==> config.mk <==
export PLATFORM = ihp-sg13g2
export DESIGN_NAME = exp2_div_pipe
export DESIGN_NICKNAME = d
export VERILOG_FILES = /design/src/rtl/exp2_pkg.sv /design/src/rtl/exp2_half_stage.sv /design/src/rtl/exp2_div_pipe.sv
export SDC_FILE = /design/constraint.sdc
export NUM_CORES = 2
export LEC_CHECK = 0
export BUFFER_PORTS_ARGS = -buffer_cell sg13g2_buf_2
export CAP_MARGIN = 15
export CORE_MARGIN = 18
export CORE_UTILIZATION = 54
export CTS_CLUSTER_DIAMETER = 100
export CTS_CLUSTER_SIZE = 4
export DETAILED_ROUTE_END_ITERATION = 12
export PLACE_DENSITY = 0.78
export SYNTH_ARGS = -nofsm -noshare
export SYNTH_HDL_FRONTEND = slang
export SYNTH_SLANG_ARGS = --single-unit
==> constraint.sdc <==
create_clock -name clk -period 0.8 [get_ports clk]
set_input_delay 0.04 -clock clk [delete_from_list [all_inputs] [get_ports clk]]
set_output_delay 0.04 -clock clk [all_outputs]
set_load 0.05 [all_outputs]
==> src/rtl/exp2_pkg.sv <==
// Shared types for the exp2 halving pipeline: default sizes, stage record and
// the per-stage halving step.
package exp2_pkg;

    localparam int P_WIDTH = 100;
    localparam int P_DEPTH = 10;

    typedef struct packed {
        logic               valid;
        logic               inexact;
        logic [P_WIDTH-1:0] data;
    } stage_t;

    // Invalid records come out fully cleared so bubbles never carry stale data.
    function automatic stage_t halve(input stage_t s);
        stage_t r;
        r.valid   = s.valid;
        r.inexact = s.valid & (s.inexact | s.data[0]);
        r.data    = s.valid ? (s.data >> 1) : '0;
        return r;
    endfunction

endpackage

==> src/rtl/exp2_half_stage.sv <==
// One registered halving stage: captures halve(stage_i) when enabled, holds
// otherwise.
module exp2_half_stage
    import exp2_pkg::*;
(
    input  logic   clk,
    input  logic   rst,
    input  logic   en,
    input  stage_t stage_i,
    output stage_t stage_o
);

    stage_t stage_q;
    stage_t stage_d;

    always_comb begin
        stage_d = stage_q;
        if (en) begin
            stage_d = halve(stage_i);
        end
    end

    always_ff @(posedge clk or negedge rst) begin
        if (!rst) begin
            stage_q <= '0;
        end else begin
            stage_q <= stage_d;
        end
    end

    assign stage_o = stage_q;

endmodule

==> src/rtl/exp2_div_pipe.sv <==
// Streaming divide-by-2^DEPTH pipeline with sticky inexact flag, stall enable
// and occupancy count. WIDTH must match exp2_pkg::P_WIDTH (stage_t width).
module exp2_div_pipe
    import exp2_pkg::*;
#(
    parameter int WIDTH = P_WIDTH,
    parameter int DEPTH = P_DEPTH
) (
    input  logic                       clk,
    input  logic                       rst,
    input  logic                       en,
    input  logic                       in_valid,
    input  logic [WIDTH-1:0]           in_data,
    output logic                       out_valid,
    output logic [WIDTH-1:0]           out_data,
    output logic                       out_inexact,
    output logic [$clog2(DEPTH+1)-1:0] occupancy,
    output logic                       empty
);

    localparam int OW = $clog2(DEPTH+1);

    stage_t chain [DEPTH+1];
    stage_t tail;

    // The entry record has no sticky history; stage 0 performs the first halving.
    assign chain[0] = '{valid: in_valid, inexact: 1'b0, data: in_data};

    for (genvar k = 0; k < DEPTH; k++) begin : g_stage
        exp2_half_stage u_stage (
            .clk     (clk),
            .rst     (rst),
            .en      (en),
            .stage_i (chain[k]),
            .stage_o (chain[k+1])
        );
    end

    assign tail = chain[DEPTH];

    logic [OW-1:0] occ_q;
    logic [OW-1:0] occ_d;

    always_comb begin
        occ_d = occ_q;
        if (en) begin
            if (in_valid && !tail.valid) begin
                occ_d = occ_q + OW'(1);
            end else if (!in_valid && tail.valid) begin
                occ_d = occ_q - OW'(1);
            end
        end
    end

    always_ff @(posedge clk or negedge rst) begin
        if (!rst) begin
            occ_q <= '0;
        end else begin
            occ_q <= occ_d;
        end
    end

    assign out_valid   = tail.valid;
    assign out_data    = tail.valid ? tail.data : '0;
    assign out_inexact = tail.valid & tail.inexact;
    assign occupancy   = occ_q;
    assign empty       = (occ_q == '0);

    a_occ_bound : assert property (@(posedge clk) disable iff (!rst)
        occ_q <= OW'(DEPTH));

    a_occ_underflow : assert property (@(posedge clk) disable iff (!rst)
        !(en && !in_valid && tail.valid && occ_q == '0));

    a_occ_overflow : assert property (@(posedge clk) disable iff (!rst)
        !(en && in_valid && !tail.valid && occ_q == OW'(DEPTH)));

endmodule
# --- Yosys cells after proc, flatten, opt, wreduce, memory -nomap -nowiden ---
# Cells that the tools add are included.
op_classes:
  add_sub_neg: 2
  n_mux: 13
  n_bitwise: 20
  n_reduce_logical: 7
op_table:
  columns: ["operator", "count"]
  rows:
  - ["99-bit two-way mux", 10]
  - ["100-bit two-way mux", 1]
  - ["1-bit bitwise AND", 11]
  - ["1-bit bitwise OR", 9]
  - ["4-bit two-way mux", 2]
  - ["4-bit by 1-bit adder with 4-bit output, second input constant", 1]
  - ["4-bit zero test", 1]
  - ["4-bit by 1-bit subtractor with 4-bit output, second input constant", 1]
  - ["1-bit logical AND", 2]
  - ["1-bit zero test", 2]
  - ["2-bit AND reduction", 1]
  - ["2-bit nonzero test", 1]
word_totals:
  out_inout_bits: 107
  regBits: 1024
  elab_cells: 73
  input_bits: 104

# --- Longest topological paths before layout ---
depth:
  ltp_word: 4
  depth_mapped: 6
  ltp_nobuf: 4

# --- Modules after synthesis ---
# A second synthesis with hierarchy kept.
hier_totals:
  cells_unflattened: 4536
  area_unflattened_um2: 80949.4
modules_own_cells:
  columns: ["mod", "area_each_um2", "cells_per_inst", "n_inst", "seq_area_each_um2"]
  rows:
  - ["exp2_half_stage", 7950.7, 440, 10, 4947.9]
  - ["exp2_div_pipe", 1442.4, 136, 1, 196.0]

# --- Least setup slack after synthesis ---
# Ideal clock, no wire load.
synth_timing:
  kind: "reg2out"
  from: "register occ_q[0] (netlist: occupancy[0])"
  to: "output empty"
  arrival_time_ns: 1.126
  path_slack_ns: -0.366
  n_path_buf: 1
  t_required_ns: 0.760
  stages_incl_launch_ff: 3
  cell_sequence: "dfrbpq_1 -> buf_16 -> nor4_1"
synth_between:
  elab_chain_cells: 1
synth_lines:
  columns: ["element", "line_no", "source"]
  rows:
  - ["from (decl)", "exp2_div_pipe.sv:41", "logic [OW-1:0] occ_q;"]
  - ["from (signal assigned)", "exp2_div_pipe.sv:57", "occ_q <= '0;"]
  - ["from (signal assigned)", "exp2_div_pipe.sv:59", "occ_q <= occ_d;"]
  - ["4-bit zero test", "exp2_div_pipe.sv:67", "assign empty = (occ_q == '0);"]
  - ["to (decl)", "exp2_div_pipe.sv:18", "output logic empty"]
# No other way between the ends.

# --- Worst setup path in the final report ---
layout_timing:
  from: "register g_stage[9].u_stage.stage_q, in the netlist g_stage[9].u_stage.stage_o[101]"
  to: "output out_data[77]"
layout_between:
  elab_chain_cells: 1
layout_lines:
  columns: ["element", "line_no", "source"]
  rows:
  - ["from (decl)", "exp2_half_stage.sv:13", "stage_t stage_q;"]
  - ["from (signal assigned)", "exp2_half_stage.sv:27", "stage_q <= stage_d;"]
  - ["100-bit two-way mux", "exp2_div_pipe.sv:64", "assign out_data = tail.valid ? tail.data : '0;"]
  - ["to (decl)", "exp2_div_pipe.sv:15", "output logic [WIDTH-1:0] out_data,"]
# No other way between the ends.

==> results.py <==
metrics = {
    "pwr": {
        "p_int_uw": 137000,
        "p_comb_frac": 0.086,
        "leakagePower_uw": 3.67,
        "p_sw_uw": 29900,
        "p_per_area_nw_per_um2": 1580,
        "netSwitchingFraction": 0.179,
        "power_frac_clock": 0.499,
        "p_total_uw": 167000,
        "pwr-share-seq": 0.415,
        "peakVddDrop_uv": 53800,
    },
    "global_route": {
        "grt_pass1_wl_microns": 254000,
        "grt_max_degree": 17,
        "track_usage": 0.121,
        "antenna_found_initial": 0,
        "grt.overflow.total": 0,
        "grt_pass1_vias": 35500,
    },
    "setup_path": {
        "ff2ff_setup_slack_ns": -0.08,
        "cp.required_ns": 0.76,
        "r2r-start": "g_stage[9].u_stage.stage_o[101]",
        "worstSetupStartpointType": "flip-flop",
        "ff2ff_path_depth": 6,
        "path_class": "flip-flop to output port",
        "cp.arrival_ns": 1.04,
        "cp-end-kind": "output port",
        "reg2reg_to": "occupancy[3]",
        "cp_max_fo": 8,
    },
    "sta": {
        "setup_slack_ns": -0.280,
        "rsz0062_at_grt": "true",
        "finalCritPeriodShare": 1.35,
        "worst_pin_slew_ns": 0.261,
        "slew_viol_final": 0,
        "setup_viol": 146,
        "slew-limit-headroom": 0.896,
        "finalCriticalPeriod_ns": 1.08,
        "drv_fanout": 1,
        "holdWs_ns": 0.0468,
        "setup_tns_ns": -23.11,
        "fin_skew_ns": 0.0164,
        "hold_viol": 0,
        "fmax_mhz": 926,
    },
    "placed_design": {
        "placed_cells": 5040,
        "io_buffers": 200,
        "gp_congestion": 0.489,
        "hpwlAfterDp_microns": 89300,
    },
    "worst_hold_path": {
        "hold_path.class": "primary input to flip-flop",
        "holdPathEnd": "occupancy[0]",
        "hold_depth": 5,
        "min_from": "in_valid",
    },
    "job": {
        "max-cap-violations": 0,
    },
    "floorplanning": {
        "io_pins": 211,
        "die_x_microns": 415,
        "rows": 100,
        "coreArea_sq_um": 143000,
        "well_tap_count": 0,
        "die_h_microns": 415,
        "start_util": 0.543,
        "dieArea_sq_um": 172000,
    },
    "layout": {
        "nets": 5611,
        "register_area_sq_um": 47500,
        "syn2layout_area_growth_pct": 35.5,
        "utilization": 0.735,
        "drive_above_1_share": 0.213,
        "diodes": 0,
        "multiInputGateArea_sq_um": 18800,
        "nFillCells": 4807,
        "fin_cells": 5522,
    },
    "cts": {
        "path_clk_slew_ns": 0.02,
        "worstSkewPairLatency_ns": 0.42,
        "numCtsBuffers": 324,
        "cts-root-buf": "buf_16",
        "cts_tree": "built",
        "htreeDepth": 6,
        "clock_sinks": 969,
        "cts_buffer_depth": 4,
    },
    "routing": {
        "drc": 0,
        "dr.first_iter.drc_count": 2830,
        "vias_per_cell": 6.62,
        "wl_per_cell_microns": 31.8,
        "ant_nets": 0,
        "num_vias": 36500,
        "routed_wirelength_microns": 176000,
        "firstDrtPassIters": 7,
    },
    "outcome": {
        "failed_checks": "fanout limit, setup timing",
        "outcome": "complete, but fails checks",
    },
    "yosys": {
        "synth_area_per_cell_sq_um": 18.0,
        "syn_inst": 4307,
        "synth_top_area_frac": 0.611,
        "ys_types": 23,
        "synth_top_area_cell": "dfrbpq_1",
        "ys_seq_area_frac": 0.611,
        "yosysWarnings": 1,
        "ys_top_cells_by_area": "dfrbpq_1 (61%), o21ai_1 (11%), nand3_1 (11%)",
        "syn_area_sq_um": 77700,
        "ys_ff_latch": 969,
    },
}
==> layout by cell type, fill, tap and decap left out, types with 2 or more instances in the layout <==
cell,instances
o21ai_1,967
dfrbpq_1,955
inv_1,947
nand3_1,945
buf_16,383
buf_1,374
buf_8,369
buf_2,277
dlygate4sd3_1,115
nor2_2,89
buf_4,38
dfrbpq_2,14
nand2_1,11
tielo,10
mux2_1,9
and2_1,4
xnor2_1,4
nor4_2,2
==> per-layer routing <==
metal / global-route usage / wire (microns)
Metal5: 0 / 98
Metal4: 0.00608 / 12000
Metal2: 0.319 / 95500
Metal3: 0.173 / 68000
==> synthesized netlist by cell type, drive strengths merged <==
cell type	number
nand2	12
and3	1
nand3	945
xnor2	4
nor4	2
buf	352
xor2	1
dfrbpq	969
nor3	1
nor2b	1
mux2	9
tielo	1
and2	4
a22oi	1
o21ai	967
inv	947
nor2	90
==> sequential cells by signal, indices dropped and copies added (netlist names) <==
name / cells
occupancy: 4
g_stage.u_stage.stage_o: 965
==> through the flow <==
stage | setup slack [ns] | area [sq um]
global placement | -0.168 | 84800
floorplan | -0.105 | 78200
finish | -0.280 | 105000
CTS | -0.351 | 104000
detailed placement | -0.538 | 84900
global route | -0.378 | 105000
==> worst max-delay path: stages, from the launching register on <==
cell	delay [ns]
dfrbpq_2	0.21
inv_8	0.05
buf_16	0.08
buf_8	0.07
nor2_2	0.10
buf_8	0.12
==> cell families (layout without fill, tap and decap cells) <==
group,after synthesis,count (layout),synth area share
AO/OA/AOI/OAI,968,968,0.113
XOR/XNOR,5,5,0.000934
buffers and inverters,1299,2505,0.151
flip-flops,969,969,0.611
multiplexers,9,9,0.00210
other,1,10,0.0000934
AND/OR/NAND/NOR,1056,1056,0.121
==> how the worst max path moves through the flow <==
stage / endpoint / from / cells after the start / slack (ns)
2_1_floorplan: occupancy[3] / occupancy[0] / 5 / -0.10
3_3_place_gp: g_stage[8].u_stage.stage_o[30] / en / 7 / -0.17
4_1_cts: out_data[77] / g_stage[9].u_stage.stage_o[101] / 5 / -0.35
5_1_grt: out_data[62] / g_stage[9].u_stage.stage_o[101] / 5 / -0.38
3_5_place_dp: g_stage[3].u_stage.stage_o[3] / rst / 7 / -0.54
6_report: out_data[77] / g_stage[9].u_stage.stage_o[101] / 5 / -0.28
==> timing repair <==
| item | CTS | global route |
|---|---|---|
| pin swaps | 36 | 33 |
| gates resized for setup | 242 | 130 |
| setup buffers | 9 | 21 |
| hold buffers | 113 | 4 |
| endpoints found under the hold margin | 100 | 5 |
| endpoints found under the setup margin | 277 | 303 |
==> power by group through the flow <==
stage	Clock [uW]	Sequential [uW]	Combinational [uW]
after floorplan	0	69300	6360
after CTS	82600	69100	12000
after detailed placement	0	69400	10200
after global routing	85200	69300	15100
after global placement	0	69300	9940
final	83100	69200	14300
==> cell type report <==
class / count / area share
clock buffer: 339 / 0.145
clock inverter: 2 / 0.000121
inverter: 947 / 0.0491
multi-input combinational: 2038 / 0.178
sequential: 969 / 0.451
tie: 10 / 0.000690
timing repair buffer: 1217 / 0.175
Power figures use the tool's default switching activity.
